Note: the PDK is modified. The flow below ran on IHP SG13G2 with a modified .lib file, in which the cells' delays, pin capacitances and power were randomly rescaled. The results are therefore not those of the original IHP SG13G2. The other PDK files (.lef, .gds, wire RC) are unchanged.

--- config.mk ---
export PLATFORM = ihp-sg13g2
export DESIGN_NAME = bp_update_sched
export DESIGN_NICKNAME = d
export VERILOG_FILES = /design/src/rtl/bp_update_sched.sv
export SDC_FILE = /design/constraint.sdc
export NUM_CORES = 1
export LEC_CHECK = 0
export BUFFER_PORTS_ARGS = -buffer_cell sg13g2_buf_1
export CELL_PAD_IN_SITES_DETAIL_PLACEMENT = 0
export CELL_PAD_IN_SITES_GLOBAL_PLACEMENT = 1
export CORE_UTILIZATION = 40
export DETAILED_ROUTE_END_ITERATION = 7
export LIB_FILES = /design/modified/sg13g2_stdcell_typ_1p20V_25C.lib
export PLACE_DENSITY_LB_ADDON = 0.1
export SYNTH_ARGS = -nofsm -noshare
export SYNTH_HDL_FRONTEND = slang
export SYNTH_SLANG_ARGS = --single-unit
--- constraint.sdc ---
create_clock -name clock -period 2.5 [get_ports clock]
set_input_delay 0.5 -clock clock [delete_from_list [all_inputs] [get_ports clock]]
set_output_delay 0.5 -clock clock [all_outputs]
set_load 0.005 [all_outputs]
--- src/rtl/bp_update_sched.sv ---
// Write-port scheduler for the branch history / target table: an in-order
// update FIFO fed by the FU lanes, drained one entry per cycle, plus an init sweep FSM.
module bp_update_sched #(
    parameter int NUM_SUPER = 2,
    parameter int IDX_BITS  = 4,
    parameter int DEPTH     = 8,
    localparam int PTR_W    = $clog2(DEPTH),
    localparam int CNT_W    = $clog2(DEPTH) + 1
) (
    input  logic                   clock,
    input  logic                   reset,
    input  logic                   clear_req,
    input  logic [NUM_SUPER-1:0]    fu_valid,
    input  logic [NUM_SUPER*64-1:0] fu_pc,
    input  logic [NUM_SUPER-1:0]    fu_taken,
    input  logic [NUM_SUPER*64-1:0] fu_target,
    input  logic [NUM_SUPER-1:0]    fu_mispredict,
    output logic                   fu_ready,
    input  logic                   tbl_ready,
    output logic                   tbl_wr_en,
    output logic [IDX_BITS-1:0]    tbl_wr_idx,
    output logic                   tbl_wr_init,
    output logic                   tbl_wr_taken,
    output logic                   tbl_wr_btb_en,
    output logic [63:0]            tbl_wr_target,
    output logic                   init_done,
    output logic [CNT_W-1:0]       count,
    output logic [1:0]             fsm_state
);

    localparam logic [1:0] INIT       = 2'd0;
    localparam logic [1:0] RUN        = 2'd1;
    localparam logic [1:0] CLEAR_WAIT = 2'd2;

    localparam logic [IDX_BITS-1:0] SWEEP_LAST = {IDX_BITS{1'b1}};

    // Handshake: an FU lane is accepted at a rising edge when fu_valid[i] and
    // fu_ready are both high (minus squashed lanes); a table write happens in
    // any cycle where tbl_wr_en is high, and tbl_wr_en never rises without tbl_ready.

    logic [1:0]          state;
    logic [IDX_BITS-1:0] sweep_idx;
    logic [PTR_W-1:0]    head;
    logic [PTR_W-1:0]    tail;

    logic [IDX_BITS-1:0] q_idx    [DEPTH];
    logic                q_taken  [DEPTH];
    logic [63:0]         q_target [DEPTH];

    logic                lane_keep [NUM_SUPER];
    logic [PTR_W-1:0]    lane_slot [NUM_SUPER];
    logic [CNT_W-1:0]    enq_n;
    logic                squash;
    logic                deq;
    logic [CNT_W-1:0]    free_slots;
    logic                pc_unused;

    assign fsm_state  = state;
    assign free_slots = CNT_W'(DEPTH) - count;
    assign fu_ready   = reset && (state == RUN) && (free_slots >= CNT_W'(NUM_SUPER));
    assign deq        = ((state == RUN) || (state == CLEAR_WAIT)) && (count != '0) && tbl_ready;
    assign pc_unused  = ^fu_pc;

    // Accepted lanes are packed contiguously after the tail; a mispredicting
    // lane kills every younger lane in the same cycle.
    always_comb begin
        squash = 1'b0;
        enq_n  = '0;
        for (int i = 0; i < NUM_SUPER; i++) begin
            lane_keep[i] = 1'b0;
            lane_slot[i] = '0;
            if (fu_ready && fu_valid[i] && !squash) begin
                lane_keep[i] = 1'b1;
                lane_slot[i] = tail + enq_n[PTR_W-1:0];
                enq_n        = enq_n + CNT_W'(1);
                if (fu_mispredict[i]) begin
                    squash = 1'b1;
                end
            end
        end
    end

    always_ff @(posedge clock) begin
        for (int i = 0; i < NUM_SUPER; i++) begin
            if (lane_keep[i]) begin
                q_idx[lane_slot[i]]    <= fu_pc[i*64+2 +: IDX_BITS];
                q_taken[lane_slot[i]]  <= fu_taken[i];
                q_target[lane_slot[i]] <= fu_target[i*64 +: 64];
            end
        end
    end

    always_ff @(posedge clock) begin
        if (!reset) begin
            state     <= INIT;
            sweep_idx <= '0;
            head      <= '0;
            tail      <= '0;
            count     <= '0;
            init_done <= 1'b0;
        end else begin
            head  <= head + PTR_W'(deq);
            tail  <= tail + enq_n[PTR_W-1:0];
            count <= count + enq_n - CNT_W'(deq);
            case (state)
                INIT: begin
                    if (tbl_ready) begin
                        sweep_idx <= sweep_idx + 1'b1;
                        if (sweep_idx == SWEEP_LAST) begin
                            state     <= RUN;
                            init_done <= 1'b1;
                        end
                    end
                end
                RUN: begin
                    if (clear_req) begin
                        state <= CLEAR_WAIT;
                    end
                end
                CLEAR_WAIT: begin
                    // Pending updates land before the sweep wipes the table.
                    if (count == '0) begin
                        state     <= INIT;
                        sweep_idx <= '0;
                        init_done <= 1'b0;
                    end
                end
                default: begin
                    state <= INIT;
                end
            endcase
        end
    end

    always_comb begin
        tbl_wr_en     = 1'b0;
        tbl_wr_idx    = '0;
        tbl_wr_init   = 1'b0;
        tbl_wr_taken  = 1'b0;
        tbl_wr_btb_en = 1'b0;
        tbl_wr_target = '0;
        if (reset) begin
            if (state == INIT) begin
                tbl_wr_en   = tbl_ready;
                tbl_wr_init = 1'b1;
                tbl_wr_idx  = sweep_idx;
            end else if (deq) begin
                tbl_wr_en     = 1'b1;
                tbl_wr_idx    = q_idx[head];
                tbl_wr_taken  = q_taken[head];
                tbl_wr_btb_en = q_taken[head];
                tbl_wr_target = q_target[head];
            end
        end
    end

endmodule

--- ihp-sg13g2_excerpts/config.mk ---
# Excerpt of ihp-sg13g2/config.mk
# The design's config.mk overrides what is set with ?=.
export DONT_USE_CELLS += \
sg13g2_lgcp_1 \
sg13g2_sighold \
sg13g2_slgcp_1 \
sg13g2_dfrbp_2
export IO_PLACER_V ?= Metal2
export IO_PLACER_H ?= Metal3
export MIN_ROUTING_LAYER    ?= Metal2
export MAX_ROUTING_LAYER    ?= Metal5
--- ihp-sg13g2_excerpts/tech.lef ---
# Excerpt of ihp-sg13g2/lef/sg13g2_tech.lef
LAYER Metal1
  TYPE ROUTING ;
  DIRECTION HORIZONTAL ;
  PITCH 0.42 ;
  WIDTH 0.16 ;
END Metal1
LAYER Metal2
  TYPE ROUTING ;
  DIRECTION VERTICAL ;
  PITCH 0.48 ;
  WIDTH 0.20 ;
END Metal2
LAYER Metal3
  TYPE ROUTING ;
  DIRECTION HORIZONTAL ;
  PITCH 0.42 ;
  WIDTH 0.20 ;
END Metal3
LAYER Metal4
  TYPE ROUTING ;
  DIRECTION VERTICAL ;
  PITCH 0.48 ;
  WIDTH 0.20 ;
END Metal4
LAYER Metal5
  TYPE ROUTING ;
  DIRECTION HORIZONTAL ;
  PITCH 0.42 ;
  WIDTH 0.20 ;
END Metal5
# Excerpt of ihp-sg13g2/lef/sg13g2_stdcell.lef
SITE CoreSite
  CLASS CORE ;
  SIZE 0.48 BY 3.78 ;
END CoreSite
--- ihp-sg13g2_excerpts/setRC.tcl ---
# Excerpt of ihp-sg13g2/setRC.tcl
# Resistance in kohm and capacitance in pF, per um of wire. Final timing uses extracted values instead.
set_layer_rc -layer Metal2 -resistance 2.53519E-03 -capacitance 1.69121E-04
set_layer_rc -layer Metal3 -resistance 1.54329E-03 -capacitance 1.82832E-04
set_layer_rc -layer Metal4 -resistance 6.31424E-04 -capacitance 1.66454E-04
set_layer_rc -layer Metal5 -resistance 6.84051E-04 -capacitance 8.57431E-05
set_wire_rc -signal -resistance 2.07259E-03 -capacitance 1.73072E-04
set_wire_rc -clock -resistance 2.48603E-03 -capacitance 1.44812E-04
--- ihp-sg13g2_excerpts/modified/cells.lib ---
/* Modified .lib (not the original IHP SG13G2 values) */
/* Excerpt of the modified library that the flow read. It holds, for a selection of cell families,
   the type with the most total area after synthesis (run 1). It also covers part of the worst setup
   path after synthesis (run 1). Some of that path's arcs have their delay table, with only the
   index points near the path's slews and loads. The other tables are samples, cut to their first
   index points. Other cells, attributes and tables are omitted. */
/* /design/modified/sg13g2_stdcell_typ_1p20V_25C.lib (modified) */
library (sg13g2_stdcell_typ_1p20V_25C) {
  delay_model : table_lookup;
  capacitive_load_unit (1,pf);
  leakage_power_unit : "1pW";
  time_unit : "1ns";
  voltage_unit : "1V";
  input_threshold_pct_fall : 50;
  input_threshold_pct_rise : 50;
  nom_voltage : 1.2;
  output_threshold_pct_fall : 50;
  output_threshold_pct_rise : 50;
  slew_lower_threshold_pct_fall : 20;
  slew_lower_threshold_pct_rise : 20;
  slew_upper_threshold_pct_fall : 80;
  slew_upper_threshold_pct_rise : 80;
  power_lut_template (POWER_7x7ds1) {
    variable_1 : input_transition_time;
    variable_2 : total_output_net_capacitance;
  }
  lu_table_template (TIMING_DELAY_7x7ds1) {
    variable_1 : input_net_transition;
    variable_2 : total_output_net_capacitance;
  }
  power_lut_template (passive_POWER_7x1ds1) {
    variable_1 : input_transition_time;
  }
  cell (sg13g2_a22oi_1) {
    area : 10.8486;
    cell_leakage_power : 141.642;
    pin (Y) {
      direction : "output";
      function : "!((A1*A2)+(B1*B2))";
      timing () {
        related_pin : "A1";
        timing_sense : negative_unate;
        timing_type : combinational;
        cell_rise (TIMING_DELAY_7x7ds1) {
          index_1 ("0.0186, 0.0966");
          index_2 ("0.001, 0.0234");
          values ( \
            "0.0410972, 0.141018", \
            "0.0623413, 0.166331" \
          );
        }
      }
      internal_power () {
        related_pin : "B2";
        rise_power (POWER_7x7ds1) {
          index_1 ("0.0186, 0.0966");
          index_2 ("0.001, 0.0234");
          values ( \
            "0.00346487, 0.00379205", \
            "0.0031103, 0.00348929" \
          );
        }
      }
    }
    pin (A1) {
      direction : "input";
      capacitance : 0.00322775;
    }
    pin (A2) {
      direction : "input";
      capacitance : 0.00321952;
    }
    pin (B1) {
      direction : "input";
      capacitance : 0.00315938;
    }
    pin (B2) {
      direction : "input";
      capacitance : 0.00313601;
    }
  }
  cell (sg13g2_and2_1) {
    area : 9.072;
    cell_leakage_power : 165.132;
    pin (X) {
      direction : "output";
      function : "(A*B)";
    }
    pin (A) {
      direction : "input";
      capacitance : 0.00287309;
    }
    pin (B) {
      direction : "input";
      capacitance : 0.00286582;
    }
  }
  cell (sg13g2_and3_1) {
    area : 12.7008;
    pin (X) {
      direction : "output";
      function : "(A*B*C)";
      timing () {
        related_pin : "A";
        timing_sense : positive_unate;
        timing_type : combinational;
        cell_rise (TIMING_DELAY_7x7ds1) {
          index_1 ("0.0186, 0.0966");
          index_2 ("0.001, 0.0234");
          values ( \
            "0.101587, 0.187024", \
            "0.137521, 0.223534" \
          );
        }
      }
    }
    pin (A) {
      direction : "input";
      capacitance : 0.00286536;
    }
    pin (B) {
      direction : "input";
      capacitance : 0.00284128;
    }
    pin (C) {
      direction : "input";
      capacitance : 0.0028504;
    }
  }
  cell (sg13g2_buf_1) {
    area : 7.2576;
    cell_leakage_power : 186.436;
    pin (X) {
      direction : "output";
      function : "A";
      timing () {
        related_pin : "A";
        timing_sense : positive_unate;
        timing_type : combinational;
        cell_rise (TIMING_DELAY_7x7ds1) {
          index_1 ("0.0186, 0.0966");
          index_2 ("0.001, 0.0234");
          values ( \
            "0.0342936, 0.0795673", \
            "0.0572523, 0.102967" \
          );
        }
      }
    }
    pin (A) {
      direction : "input";
      capacitance : 0.00212759;
    }
  }
  cell (sg13g2_dfrbpq_1) {
    area : 48.9888;
    cell_leakage_power : 730.038;
    pin (Q) {
      direction : "output";
      function : "IQ";
      timing () {
        related_pin : "CLK";
        timing_sense : non_unate;
        timing_type : rising_edge;
        cell_rise (TIMING_DELAY_7x7ds1) {
          index_1 ("0.0186, 0.0966, 0.174");
          index_2 ("0.001, 0.0234, 0.039");
          values ( \
            "0.128176, 0.181676, 0.217195", \
            "0.158984, 0.212956, 0.24857", \
            "0.180033, 0.233905, 0.26951" \
          );
        }
      }
    }
    pin (CLK) {
      direction : "input";
      capacitance : 0.00229883;
      internal_power () {
        rise_power (passive_POWER_7x1ds1) {
          index_1 ("0.0186, 0.0966");
          values ( \
            "0.0143608, 0.0138587" \
          );
        }
      }
    }
    pin (D) {
      direction : "input";
      capacitance : 0.00117828;
    }
    pin (RESET_B) {
      direction : "input";
      capacitance : 0.00422193;
    }
    ff (IQ,IQN) {
      clear : "RESET_B'";
      clocked_on : "CLK";
      next_state : "D";
    }
  }
  cell (sg13g2_inv_1) {
    area : 5.4432;
    cell_leakage_power : 66.1534;
    pin (Y) {
      direction : "output";
      function : "!(A)";
      timing () {
        related_pin : "A";
        timing_sense : negative_unate;
        timing_type : combinational;
        cell_rise (TIMING_DELAY_7x7ds1) {
          index_1 ("0.0186, 0.0966");
          index_2 ("0.001, 0.0234");
          values ( \
            "0.0226212, 0.0933866", \
            "0.0438167, 0.140117" \
          );
        }
      }
    }
    pin (A) {
      direction : "input";
      capacitance : 0.00237998;
    }
  }
  cell (sg13g2_mux4_1) {
    area : 38.1024;
    cell_leakage_power : 488.224;
    pin (X) {
      direction : "output";
      function : "(A0*(!S0*!S1))+(A1*(S0*!S1))+(A2*(!S0*S1))+(A3*(S0*S1))";
      timing () {
        related_pin : "A0";
        timing_sense : positive_unate;
        timing_type : combinational;
        cell_rise (TIMING_DELAY_7x7ds1) {
          index_1 ("0.0186, 0.0966, 0.174");
          index_2 ("0.001, 0.0234, 0.039");
          values ( \
            "0.120994, 0.191114, 0.230685", \
            "0.149992, 0.220231, 0.259817", \
            "0.174243, 0.245316, 0.28492" \
          );
        }
      }
      internal_power () {
        related_pin : "S1";
        rise_power (POWER_7x7ds1) {
          index_1 ("0.0186, 0.0966");
          index_2 ("0.001, 0.0234, 0.039");
          values ( \
            "0.0116009, 0.0120676, 0.0121389", \
            "0.0120586, 0.0126239, 0.0126611" \
          );
        }
      }
    }
    pin (A0) {
      direction : "input";
      capacitance : 0.00314411;
    }
    pin (A1) {
      direction : "input";
      capacitance : 0.00311851;
    }
    pin (A2) {
      direction : "input";
      capacitance : 0.00314259;
    }
    pin (A3) {
      direction : "input";
      capacitance : 0.00321238;
    }
    pin (S0) {
      direction : "input";
      capacitance : 0.00932112;
    }
    pin (S1) {
      direction : "input";
      capacitance : 0.0056704;
    }
  }
  cell (sg13g2_nand2_1) {
    area : 7.2576;
    cell_leakage_power : 117.806;
    pin (Y) {
      direction : "output";
      function : "!(A*B)";
      timing () {
        related_pin : "B";
        timing_sense : negative_unate;
        timing_type : combinational;
        cell_fall (TIMING_DELAY_7x7ds1) {
          index_1 ("0.0186, 0.0966");
          index_2 ("0.001, 0.0234, 0.039");
          values ( \
            "0.0298018, 0.108949, 0.16308", \
            "0.0507402, 0.140301, 0.195099" \
          );
        }
      }
    }
    pin (A) {
      direction : "input";
      capacitance : 0.00259734;
    }
    pin (B) {
      direction : "input";
      capacitance : 0.00268031;
    }
  }
  cell (sg13g2_nor2_1) {
    area : 7.2576;
    pin (Y) {
      direction : "output";
      function : "!(A+B)";
      timing () {
        related_pin : "A";
        timing_sense : negative_unate;
        timing_type : combinational;
        cell_rise (TIMING_DELAY_7x7ds1) {
          index_1 ("0.0186, 0.0966, 0.174");
          index_2 ("0.001, 0.0234");
          values ( \
            "0.0453037, 0.18675", \
            "0.0708594, 0.220363", \
            "0.0847454, 0.249692" \
          );
        }
      }
    }
    pin (A) {
      direction : "input";
      capacitance : 0.00334475;
    }
    pin (B) {
      direction : "input";
      capacitance : 0.00321097;
    }
  }
  cell (sg13g2_nor2b_1) {
    area : 9.072;
    cell_leakage_power : 136.771;
    pin (Y) {
      direction : "output";
      function : "!(A+!B_N)";
    }
    pin (A) {
      direction : "input";
      capacitance : 0.00321583;
    }
    pin (B_N) {
      direction : "input";
      capacitance : 0.00249252;
    }
  }
  cell (sg13g2_o21ai_1) {
    area : 9.072;
    cell_leakage_power : 131.706;
    pin (Y) {
      direction : "output";
      function : "!((A1+A2)*B1)";
      timing () {
        related_pin : "A1";
        timing_sense : negative_unate;
        timing_type : combinational;
        cell_rise (TIMING_DELAY_7x7ds1) {
          index_1 ("0.0186, 0.0966");
          index_2 ("0.001, 0.0234, 0.039");
          values ( \
            "0.0581521, 0.194555, 0.287956", \
            "0.082953, 0.222748, 0.316395" \
          );
        }
      }
    }
    pin (A1) {
      direction : "input";
      capacitance : 0.00313554;
    }
    pin (A2) {
      direction : "input";
      capacitance : 0.00310676;
    }
    pin (B1) {
      direction : "input";
      capacitance : 0.00298496;
    }
  }
  cell (sg13g2_or2_1) {
    area : 9.072;
    cell_leakage_power : 171.194;
    pin (X) {
      direction : "output";
      function : "(A+B)";
      timing () {
        related_pin : "A";
        timing_sense : positive_unate;
        timing_type : combinational;
        cell_rise (TIMING_DELAY_7x7ds1) {
          index_1 ("0.0186, 0.0966");
          index_2 ("0.001, 0.0234");
          values ( \
            "0.0462207, 0.10032", \
            "0.0766949, 0.131223" \
          );
        }
      }
    }
    pin (A) {
      direction : "input";
      capacitance : 0.00274031;
    }
    pin (B) {
      direction : "input";
      capacitance : 0.0025498;
    }
  }
  cell (sg13g2_tiehi) {
    area : 7.2576;
    cell_leakage_power : 56.9048;
    pin (L_HI) {
      direction : "output";
      function : "1";
    }
  }
  cell (sg13g2_xor2_1) {
    area : 14.5152;
    cell_leakage_power : 205.147;
    pin (X) {
      direction : "output";
      function : "(A^B)";
      timing () {
        related_pin : "A";
        timing_sense : non_unate;
        timing_type : combinational;
        cell_rise (TIMING_DELAY_7x7ds1) {
          index_1 ("0.0186, 0.0966, 0.174");
          index_2 ("0.001, 0.0234, 0.039");
          values ( \
            "0.0692969, 0.224987, 0.331619", \
            "0.103061, 0.264045, 0.371024", \
            "0.123723, 0.296923, 0.404798" \
          );
        }
      }
    }
    pin (A) {
      direction : "input";
      capacitance : 0.00568782;
    }
    pin (B) {
      direction : "input";
      capacitance : 0.00508425;
    }
  }
}
Results with the modified .lib:
The excerpt's cells in the synthesized netlist (run 1)
{ "synth_cell_usage": {"columns": ["cell_type", "count", "total_area_um2"], "rows": [
  ["dfrbpq_1", 569, 27874.6],
  ["a22oi_1", 489, 5305.0],
  ["mux4_1", 138, 5258.1],
  ["nand2_1", 642, 4659.4],
  ["o21ai_1", 292, 2649.0],
  ["buf_1", 235, 1705.5],
  ["inv_1", 215, 1170.3],
  ["and2_1", 74, 671.3],
  ["nor2b_1", 74, 671.3],
  ["nor2_1", 90, 653.2],
  ["xor2_1", 5, 72.6],
  ["and3_1", 4, 50.8],
  ["or2_1", 4, 36.3],
  ["tiehi", 1, 7.3],
  ["other types (22)", 392, 4604.9],
  ["total", 3224, 55389.7]
]} }

Worst setup path after synthesis (run 1), arc by arc
No wires, ideal clock.
{ "synth_path_start": {"path_type": "input to output", "port_arrival_ns": 0.5000} }
{ "synth_arcs": {"columns": ["cell_type", "arc", "edge_in_out", "input_transition_ns", "fanout", "output_load_pF", "cell_delay_ns", "t_out_ns"], "rows": [
  ["buf_1", "A to X", "rise to rise", 0.0000, 6, 0.0162, 0.0595, 0.5595],
  ["and3_1", "A to X", "rise to rise", 0.0517, 1, 0.0025, 0.1226, 0.6821],
  ["buf_2", "A to X", "rise to rise", 0.0349, 8, 0.0256, 0.0702, 0.7523],
  ["nand2_1", "B to Y", "rise to fall", 0.0436, 1, 0.0021, 0.0406, 0.7928],
  ["buf_1", "A to X", "fall to fall", 0.0293, 6, 0.0129, 0.0598, 0.8526],
  ["buf_2", "A to X", "fall to fall", 0.0341, 10, 0.0318, 0.0758, 0.9284],
  ["buf_2", "A to X", "fall to fall", 0.0418, 10, 0.0329, 0.0794, 1.0078],
  ["nor2_1", "A to Y", "fall to rise", 0.0430, 1, 0.0050, 0.0790, 1.0868]
]} }
{ "synth_capture": {"t_arrival_ns": 1.0868, "t_required_ns": 2.0000, "slack_ns": 0.9132} }

Results with the modified .lib:
==> flow_summary.json, run 1 <==
{
  "crit_type": "flop to flop",
  "clk_pin_slew_ns": 0.02,
  "post_drt_via_cell_ratio": 6.27,
  "hpwl_um": 107000,
  "cts_resized": 0,
  "finalHoldViolCount": 0,
  "core_area_um2": 138000,
  "nets": 4339,
  "rows": 98,
  "syn_area_um2": 55400,
  "antenna_found_initial": 1,
  "fp.dieArea_um2": 166000,
  "wl_metal4_um": 3970,
  "yosys-top-cells-count": "642 x nand2_1, 569 x dfrbpq_1, 489 x a22oi_1, 292 x o21ai_1, 235 x buf_1",
  "wl_um": 141000,
  "worstMarginPinSlew_ns": 0.589,
  "cts_hold_buffers": 0,
  "violations": "max-fanout violations",
  "r2r-start": "count[1]",
  "avgSynthCellArea_um2": 17.2,
  "yosysMostFrequentCell": "nand2_1",
  "r2r_setup_slack_ns": 0.41,
  "numCtsBuffers": 89,
  "cts_root_buffer": "buf_16",
  "ant_nets": 0,
  "status": "complete, but fails checks",
  "taps": 0,
  "synth-seq-cells": 569,
  "setup_tns_ns": 0,
  "cts_tree": "built",
  "drive_gt1_frac": 0.0448,
  "hold_path.class": "flop to flop",
  "fmax_ghz": 0.479,
  "synth_area_leaders": "dfrbpq_1 50%, a22oi_1 9.6%, mux4_1 9.5%, nand2_1 8.4%, o21ai_1 4.8%",
  "die_h_um": 407,
  "grt-ovfl-total": 0,
  "worstPathArrival_ns": 2.21,
  "start_util": 0.403,
  "dr_total_vias": 25575,
  "n_antenna_cell": 0,
  "critPathLaunch": "count[1]",
  "cts.path.max_buffers": 3,
  "die_width_um": 407,
  "setup_viol": 0,
  "grt_pass1_vias": 26398,
  "worst-path-max-fanout": 8,
  "cp.required_ns": 2.62,
  "slew_violations": 0,
  "cellPowerDensity_nw_per_um2": 388,
  "yosysTopAreaCell": "dfrbpq_1",
  "synth_cell_types": 36,
  "io_buffers": 224,
  "grt_usage": 0.109,
  "grt_max_degree": 17,
  "end_kind": "flop",
  "maxSlewHeadroom": 0.765,
  "wl_metal2_um": 74300,
  "grt_setup_unrepaired": "no",
  "drv_cap": 0,
  "wl_metal3_um": 62500,
  "firstDrtPassIters": 5,
  "leakagePower_nw": 5140,
  "gp_congestion": 0.501,
  "first_iter_violations": 1526,
  "synth_ff_type": "dfrbpq_1",
  "syn_inst": 3224,
  "drc": 0,
  "wire_per_inst_um": 34.5,
  "grt_pass1_wl_um": 208000,
  "postCtsSetupRepairBufs": 0,
  "yosysWarnings": 1,
  "finClkSkew_ns": 0.0106,
  "htreeDepth": 4,
  "finalCritPeriodShare": 0.834,
  "drv_fanout": 1,
  "final_util": 0.468,
  "start_kind": "flop",
  "irDropWorstVdd_uv": 19200,
  "areaGrowthSynthToFinish_pct": 16.1,
  "cts_sinks": 569,
  "boundaryPins": 346,
  "ys_seq_area_frac": 0.503,
  "min_period_ns": 2.09,
  "worstSkewPairLatency_ns": 0.22,
  "hold_start": "q_target[4][2]",
  "synth_top_area_share": 0.503
}
[power breakdown]
group	internal (mW)	switching (mW)
clock network	6.00	2.69
registers	15.6	0.0303
logic	0.216	0.408
total	21.8	3.13
[metrics by stage]
step | hold slack [ns] | power, mW | cells | area [µm²] | worst slack [ns]
finish | 0.222 | 25.0 | 4081 | 64300 | 0.414
global route | 0.232 | 25.5 | 4081 | 64300 | 0.191
floorplan | 0.210 | 16.2 | 3792 | 59500 | 0.913
global placement | 0.218 | 16.3 | 3982 | 59900 | 0.183
CTS | 0.224 | 25.0 | 4081 | 64300 | 0.337
detailed placement | 0.220 | 16.3 | 3982 | 59900 | 0.150
[registers in the layout, indices dropped and copies added (netlist names)]
register,cells
count,4
q_idx,32
tail,3
q_target,512
init_done,1
q_taken,8
fsm_state,2
sweep_idx,4
head,3
[placed cells by master, fill, tap and decap left out, types with 3 or more instances in the layout]
cell | Yosys | layout
a21oi_1 | 146 | 146
a22oi_1 | 489 | 489
and2_1 | 74 | 74
and3_1 | 4 | 4
buf_1 | 235 | 544
buf_16 | 5 | 98
buf_2 | 112 | 59
buf_4 | 38 | 10
buf_8 | 37 | 5
dfrbpq_1 | 569 | 569
inv_1 | 215 | 215
mux4_1 | 138 | 138
nand2_1 | 642 | 642
nand2b_1 | 5 | 5
nand3_1 | 8 | 8
nand3b_1 | 3 | 3
nand4_1 | 6 | 6
nor2_1 | 90 | 90
nor2_2 | 4 | 4
nor2b_1 | 74 | 74
nor3_1 | 8 | 8
o21ai_1 | 292 | 292
or2_1 | 4 | 4
tiehi | 1 | 569
xnor2_1 | 4 | 4
xor2_1 | 5 | 5
[worst max-delay path, cell delays in order (launching register included)]
cell and delay (ns):
dfrbpq_1 0.13, buf_1 0.09, and2_2 0.12, a22oi_1 0.08
nand4_1 0.41, inv_8 0.09, nand3b_1 0.17, nor2_1 0.51
buf_1 0.17, buf_2 0.11, a22oi_1 0.07, nand2_1 0.04
[routing by layer]
layer,GRT usage,vias up,part of all wire
Metal4,0.00108,7,0.028
Metal2,0.268,12132,0.53
Metal5,0,-,0.00033
Metal3,0.174,567,0.44
Metal1,-,12869,-
[layout make-up]
class	count	area [µm²]
Timing Repair Buffer	617	4740
Sequential cell	569	27900
Tie cell	569	4130
Multi-Input combinational cell	2011	22000
Inverter	216	1190
Fill cell	8104	73300
Clock buffer	99	4450
[cells by family after synthesis]
family / after synthesis / synth area share
simple gates: 933 / 0.130
compound gates: 929 / 0.168
buf+inv: 643 / 0.100
flops: 569 / 0.503
mux: 140 / 0.0956
xor+xnor: 9 / 0.00236
other cells: 1 / 0.000131
[path summary, 6_finish.rpt]
check                    end  cells after the start
max          q_target[4][29]                     11
min           q_target[4][2]                      2
max reg2reg  q_target[4][29]                     11
min reg2reg   q_target[4][2]                      2
No activity file was read; power rests on OpenSTA's default activity.
==> run 2, diff against run 1 <==
==> constraint.sdc (replaced) <==
create_clock -name clock -period 1.8 [get_ports clock]
set_input_delay 0.36 -clock clock [delete_from_list [all_inputs] [get_ports clock]]
set_output_delay 0.36 -clock clock [all_outputs]
set_load 0.005 [all_outputs]
Results with the modified .lib:
==> run 2 against run 1 <==
  * The run still ends with max-fanout violations unresolved
  * Count of clock-buffer cells in the layout did not move
  * Sequential share of layout area is 0.57 points lower
  * Routed wire length is 1.1% higher
  * Critical path depth is 4 lower
  * Global-route usage up 0.080 points
  * First-iteration DRC count is 12% lower
  * Design area rose by 1.4%
  * Sequential cell count unchanged
  * Clock skew decreased by 0.0031 ns
  * Via count decreased by 0.56%
  * Worst hold slack improved by 0.00063 ns
==> flow_summary.json, run 2 (synthesized netlist as in run 1, its figures left out) <==
{
  "status": "complete, but fails checks",
  "violations": "max-fanout violations",
  "finalHoldViolCount": 0,
  "fmax_ghz": 0.602,
  "slew_violations": 0,
  "crit_type": "flop to primary output",
  "setup_viol": 0,
  "maxSlewHeadroom": 0.791,
  "final_cell_mix": "642 x nand2_1, 569 x tiehi, 567 x dfrbpq_1, 504 x buf_1, 489 x a22oi_1",
  "htreeDepth": 4,
  "critical_path.slowest_cell": "dfrbpq_1",
  "post_drt_via_cell_ratio": 6.18,
  "finClkSkew_ns": 0.00747,
  "finalCritPeriodShare": 0.924,
  "antenna_found_initial": 0,
  "numCtsBuffers": 89,
  "drc": 0,
  "min_period_ns": 1.66,
  "p_switching_mw": 4.39,
  "drive_gt1_frac": 0.0634,
  "worstMarginPinSlew_ns": 0.524,
  "dr_total_vias": 25432,
  "grt_max_degree": 17,
  "final_area_um2": 65200,
  "grt-ovfl-total": 0,
  "crit_family": "buffers and inverters",
  "stdcell_count": 4117,
  "io_buffers": 224,
  "start_util": 0.403,
  "grt_pass1_wl_um": 209000,
  "fp.dieArea_um2": 166000,
  "switching_share": 0.126,
  "fillers": 8134,
  "boundaryPins": 346,
  "crit_chain": "buf_2, buf_1, mux4_1, nor2b_1, a21oi_1, nor2_1, buf_1",
  "worst-path-buf-inv": 3,
  "cts_hold_buffers": 0,
  "irDropWorstVdd_uv": 19400,
  "multi_input_area_um2": 22000,
  "clk_pin_slew_ns": 0.02,
  "n_antenna_cell": 0,
  "die_width_um": 407,
  "hpwl_um": 108000,
  "cp.required_ns": 1.44,
  "place_area_um2": 60700,
  "worstSkewPairLatency_ns": 0.22,
  "cts_root_buffer": "buf_16",
  "rows": 98,
  "taps": 0,
  "final_util": 0.474,
  "leakagePower_nw": 5110,
  "grt_setup_unrepaired": "no",
  "setup_tns_ns": 0,
  "crit_top_cell": "buf_1",
  "seqPwrFrac": 0.626,
  "start_kind": "flop",
  "regArea_um2": 27900,
  "wire_per_inst_um": 34.6,
  "largest_reg_flops": 512,
  "drv_cap": 0,
  "placed_cells": 4015,
  "areaGrowthSynthToFinish_pct": 17.7,
  "cellInternalPower_mw": 30.3,
  "ant_nets": 0,
  "cts_sinks": 569,
  "firstDrtPassIters": 4,
  "first_iter_violations": 1348,
  "gp_congestion": 0.500,
  "drv_fanout": 1,
  "core_area_um2": 138000,
  "cts.path.max_buffers": 3,
  "grt_pass1_vias": 26561,
  "cellPowerDensity_nw_per_um2": 532,
  "max_stage_delay_ns": 0.23,
  "die_h_um": 407,
  "hold_path.class": "flop to flop",
  "grt_usage": 0.109,
  "power_frac_comb": 0.025,
  "wl_um": 142000,
  "worst-path-max-fanout": 8,
  "end_kind": "primary output",
  "final_common_cell": "nand2_1",
  "nets": 4375,
  "worstPathArrival_ns": 1.30,
  "cts_tree": "built",
  "p_clk_frac": 0.349
}
[run 2: changes by cell type in the layout (fill, tap and decap cells not counted), sizes merged]
cell	change
buf	+36
[run 2: stage by stage]
stage	hold WS [ns]	worst slack, ns	power (mW)
floorplan	0.210	0.481	22.5
global placement	0.219	-0.00108	22.7
detailed placement	0.221	-0.0216	22.7
CTS	0.225	0.0154	34.8
global route	0.232	0.00714	35.4
finish	0.223	0.137	34.7
[run 2: power by group through the flow]
stage | Sequential [mW] | Clock (mW) | Combinational, mW
2_1_floorplan | 21.8 | 0 | 0.630
3_3_place_gp | 21.9 | 0 | 0.842
3_5_place_dp | 21.9 | 0 | 0.849
4_1_cts | 21.7 | 12.2 | 0.852
5_1_grt | 21.7 | 12.7 | 0.973
6_report | 21.7 | 12.1 | 0.870
[run 2: metal layers]
| metal | GRT usage | wire length (µm) |
|---|---|---|
| Metal2 | 0.264 | 74200 |
| Metal3 | 0.180 | 64200 |
| Metal4 | 0.000605 | 3920 |
| Metal5 | 0 | 2 |
[run 2: cell type report]
cell class / instances / area share
Clock buffer: 99 / 0.0683
Tie cell: 569 / 0.0633
Multi-Input combinational cell: 2011 / 0.337
Sequential cell: 569 / 0.427
Inverter: 216 / 0.0182
Timing Repair Buffer: 653 / 0.0859
[run 2: worst min-delay path: cells and delay by family, from the launching register on]
family | cells | cell delay (ns)
flip-flops | 1 | 0.14
AND/OR/NAND/NOR | 2 | 0.06
[run 2: worst paths after layout]
kind	startpoint	end	slack [ns]	cells after the start
max	head[1]	tbl_wr_target[3]	0.14	7
min	q_target[4][30]	q_target[4][30]	0.22	2
max reg2reg	count[1]	q_idx[7][0]	0.19	11
min reg2reg	q_target[4][30]	q_target[4][30]	0.22	2
[run 2: repair_timing]
item	4_1_cts	5_1_grt
setup buffers	0	3
endpoints found under the setup margin	0	93
gates resized for setup	0	4
==> run 3, diff against run 2 <==
--- a/config.mk
+++ b/config.mk
@@ -8,6 +8,7 @@
 export BUFFER_PORTS_ARGS = -buffer_cell sg13g2_buf_1
 export CELL_PAD_IN_SITES_DETAIL_PLACEMENT = 0
 export CELL_PAD_IN_SITES_GLOBAL_PLACEMENT = 1
+export CORE_ASPECT_RATIO = 0.7
 export CORE_UTILIZATION = 40
 export DETAILED_ROUTE_END_ITERATION = 7
 export LIB_FILES = /design/modified/sg13g2_stdcell_typ_1p20V_25C.lib
==> constraint.sdc (replaced) <==
create_clock -name clock -period 1.4 [get_ports clock]
set_input_delay 0.28 -clock clock [delete_from_list [all_inputs] [get_ports clock]]
set_output_delay 0.28 -clock clock [all_outputs]
set_load 0.005 [all_outputs]
Results with the modified .lib:
==> run 3 against run 2 <==
  * The flow finishes with violations (max-fanout violations, negative setup slack)
  * Design area grew 5.5%
  * Clock skew grew 0.0040 ns
  * First-iteration DRC count grew 2.3%
  * Count of clock-buffer cells in the layout is the same
  * Non-clock buffer count grew 83
  * Sequential power grew 29%
  * Clock power grew 28%
  * Worst hold slack gained 0.00075 ns
  * Routed wire length grew 2.9%
  * Combinational power grew 34%
  * Critical path type unchanged
  * Largest power group unchanged
==> flow_summary.json, run 3 (synthesized netlist as in run 1, its figures left out) <==
{
  "status": "complete, but fails checks",
  "violations": "max-fanout violations, negative setup slack",
  "hpwl_um": 112000,
  "worstSkewPairLatency_ns": 0.22,
  "finClkSkew_ns": 0.0114,
  "firstDrtPassIters": 5,
  "setup_viol": 12,
  "final_common_cell": "nand2_1",
  "highest_layer": "Metal5",
  "r2r-end": "q_target[0][23]",
  "die_h_um": 346,
  "maxSlewHeadroom": 0.896,
  "ant_nets": 0,
  "areaGrowthSynthToFinish_pct": 24.2,
  "largest_reg_flops": 512,
  "cts.path.max_buffers": 3,
  "clk_pin_slew_ns": 0.02,
  "wire_per_inst_um": 34.9,
  "antenna_found_initial": 1,
  "fillers": 7787,
  "hold_start": "q_target[3][38]",
  "drv_fanout": 1,
  "die_width_um": 480,
  "irDropWorstVdd_uv": 37600,
  "stdcell_count": 4201,
  "max_stage_delay_ns": 0.19,
  "rows": 82,
  "cts_hold_buffers": 0,
  "cts_sinks": 569,
  "drive_gt1_frac": 0.136,
  "critical_path.slowest_cell": "and3_1",
  "crit_type": "flop to primary output",
  "hold_depth": 2,
  "worstMarginPinSlew_ns": 0.261,
  "total_power_mw": 44.6,
  "nets": 4458,
  "slew_violations": 0,
  "drc": 0,
  "cp.required_ns": 1.12,
  "end_kind": "primary output",
  "grt_usage": 0.112,
  "grt_pass1_vias": 26765,
  "gp_congestion": 0.491,
  "regArea_um2": 27900,
  "numCtsBuffers": 89,
  "fin_ws_ns": -0.0329,
  "crit_family": "simple AND/OR/NAND/NOR gates",
  "htreeDepth": 4,
  "multi_input_area_um2": 22300,
  "wl_metal4_um": 2320,
  "io_buffers": 224,
  "fmax_ghz": 0.698,
  "worstHoldEndpoint": "q_target[3][38]",
  "final_area_um2": 68800,
  "grt_pass1_wl_um": 213000,
  "post_drt_via_cell_ratio": 6.09,
  "start_util": 0.402,
  "place_area_um2": 63100,
  "fp.dieArea_um2": 166000,
  "wl_metal3_um": 72300,
  "crit_chain": "xor2_1, and3_1, nand2_2, buf_4, buf_4, buf_1, nor2_1, buf_1",
  "worst-path-max-fanout": 8,
  "wl_metal2_um": 71900,
  "cts_tree": "built",
  "finalCritPeriodShare": 1.02,
  "worstPathArrival_ns": 1.15,
  "boundaryPins": 346,
  "hold_ws_ns": 0.224,
  "start_kind": "flop",
  "taps": 0,
  "final_cell_mix": "641 x nand2_1, 569 x tiehi, 563 x dfrbpq_1, 489 x a22oi_1, 364 x buf_1",
  "r2r-start": "tail[0]",
  "grt_max_degree": 17,
  "placed_cells": 4066,
  "core_area_um2": 138000,
  "first_iter_violations": 1379,
  "wl_um": 146000,
  "r2r_setup_slack_ns": 0.11,
  "grt-ovfl-total": 0,
  "hold_path.class": "flop to flop",
  "rr_worst_depth": 9,
  "dr_total_vias": 25591,
  "min_period_ns": 1.43,
  "cts_root_buffer": "buf_16",
  "finalHoldViolCount": 0,
  "drv_cap": 0,
  "worst-path-buf-inv": 4,
  "leakagePower_nw": 5120,
  "cellPowerDensity_nw_per_um2": 649,
  "grt_setup_unrepaired": "yes"
}
==> run 3: cell count changes in the layout (fill, tap and decap cells not counted), moves of 44 or more <==
cell and delta:
buf_1 -140, buf_2 +48, buf_4 +52, buf_8 +117
nor2_1 -44, nor2_2 +44
==> run 3: what timing repair did <==
action	in CTS	in global routing
gates resized for setup	130	61
setup buffers	6	31
setup endpoints to repair	226	376
pin swaps	14	11
gates cloned	0	0
==> run 3: layout make-up <==
| class | instances | share of cell area |
|---|---|---|
| flip-flops and latches | 569 | 0.405 |
| clock buffers | 99 | 0.0647 |
| tie cells | 569 | 0.0600 |
| diodes | 1 | 0.0000791 |
| multi-input cells | 2011 | 0.325 |
| inverters | 216 | 0.0173 |
| repair buffers | 736 | 0.128 |
==> run 3: through the flow <==
| step | setup TNS (ns) | util | setup slack, ns |
|---|---|---|---|
| after floorplan | 0 | - | 0.161 |
| after global placement | -7.54 | 0.458 | -0.103 |
| after detailed placement | -10.09 | 0.458 | -0.137 |
| after CTS | -4.00 | 0.495 | -0.123 |
| after global routing | -8.54 | 0.499 | -0.180 |
| final | -0.190 | 0.499 | -0.0329 |
==> run 3: worst max-delay path by stage <==
stage	start	end	slack [ns]	cells after the start
6_report	fsm_state[0]	tbl_wr_target[43]	-0.03	8
3_5_place_dp	count[2]	q_target[4][57]	-0.14	13
5_1_grt	fsm_state[0]	tbl_wr_target[22]	-0.18	8
4_1_cts	fsm_state[0]	tbl_wr_target[40]	-0.12	7
2_1_floorplan	head[0]	tbl_wr_taken	0.16	8
3_3_place_gp	count[0]	q_target[4][1]	-0.10	13
==> run 3: report_power, final <==
group          internal (mW)  switching, mW  total (mW)
logic                  0.400          0.768        1.17
clock network           10.7           4.80        15.5
registers               27.9         0.0559        28.0
==> run 3: tightest hold or removal path, delay by kind of cell, from the launching register on <==
family / cells / cell delay, ns
flip-flops: 1 / 0.14
AND/OR/NAND/NOR: 1 / 0.03
AO/OA/AOI/OAI: 1 / 0.03
==> run 3: metal layers <==
| metal | global-route usage | vias up |
|---|---|---|
| Metal1 | - | 13101 |
| Metal2 | 0.247 | 12046 |
| Metal3 | 0.202 | 440 |
| Metal4 | 0 | 4 |
| Metal5 | 0 | - |
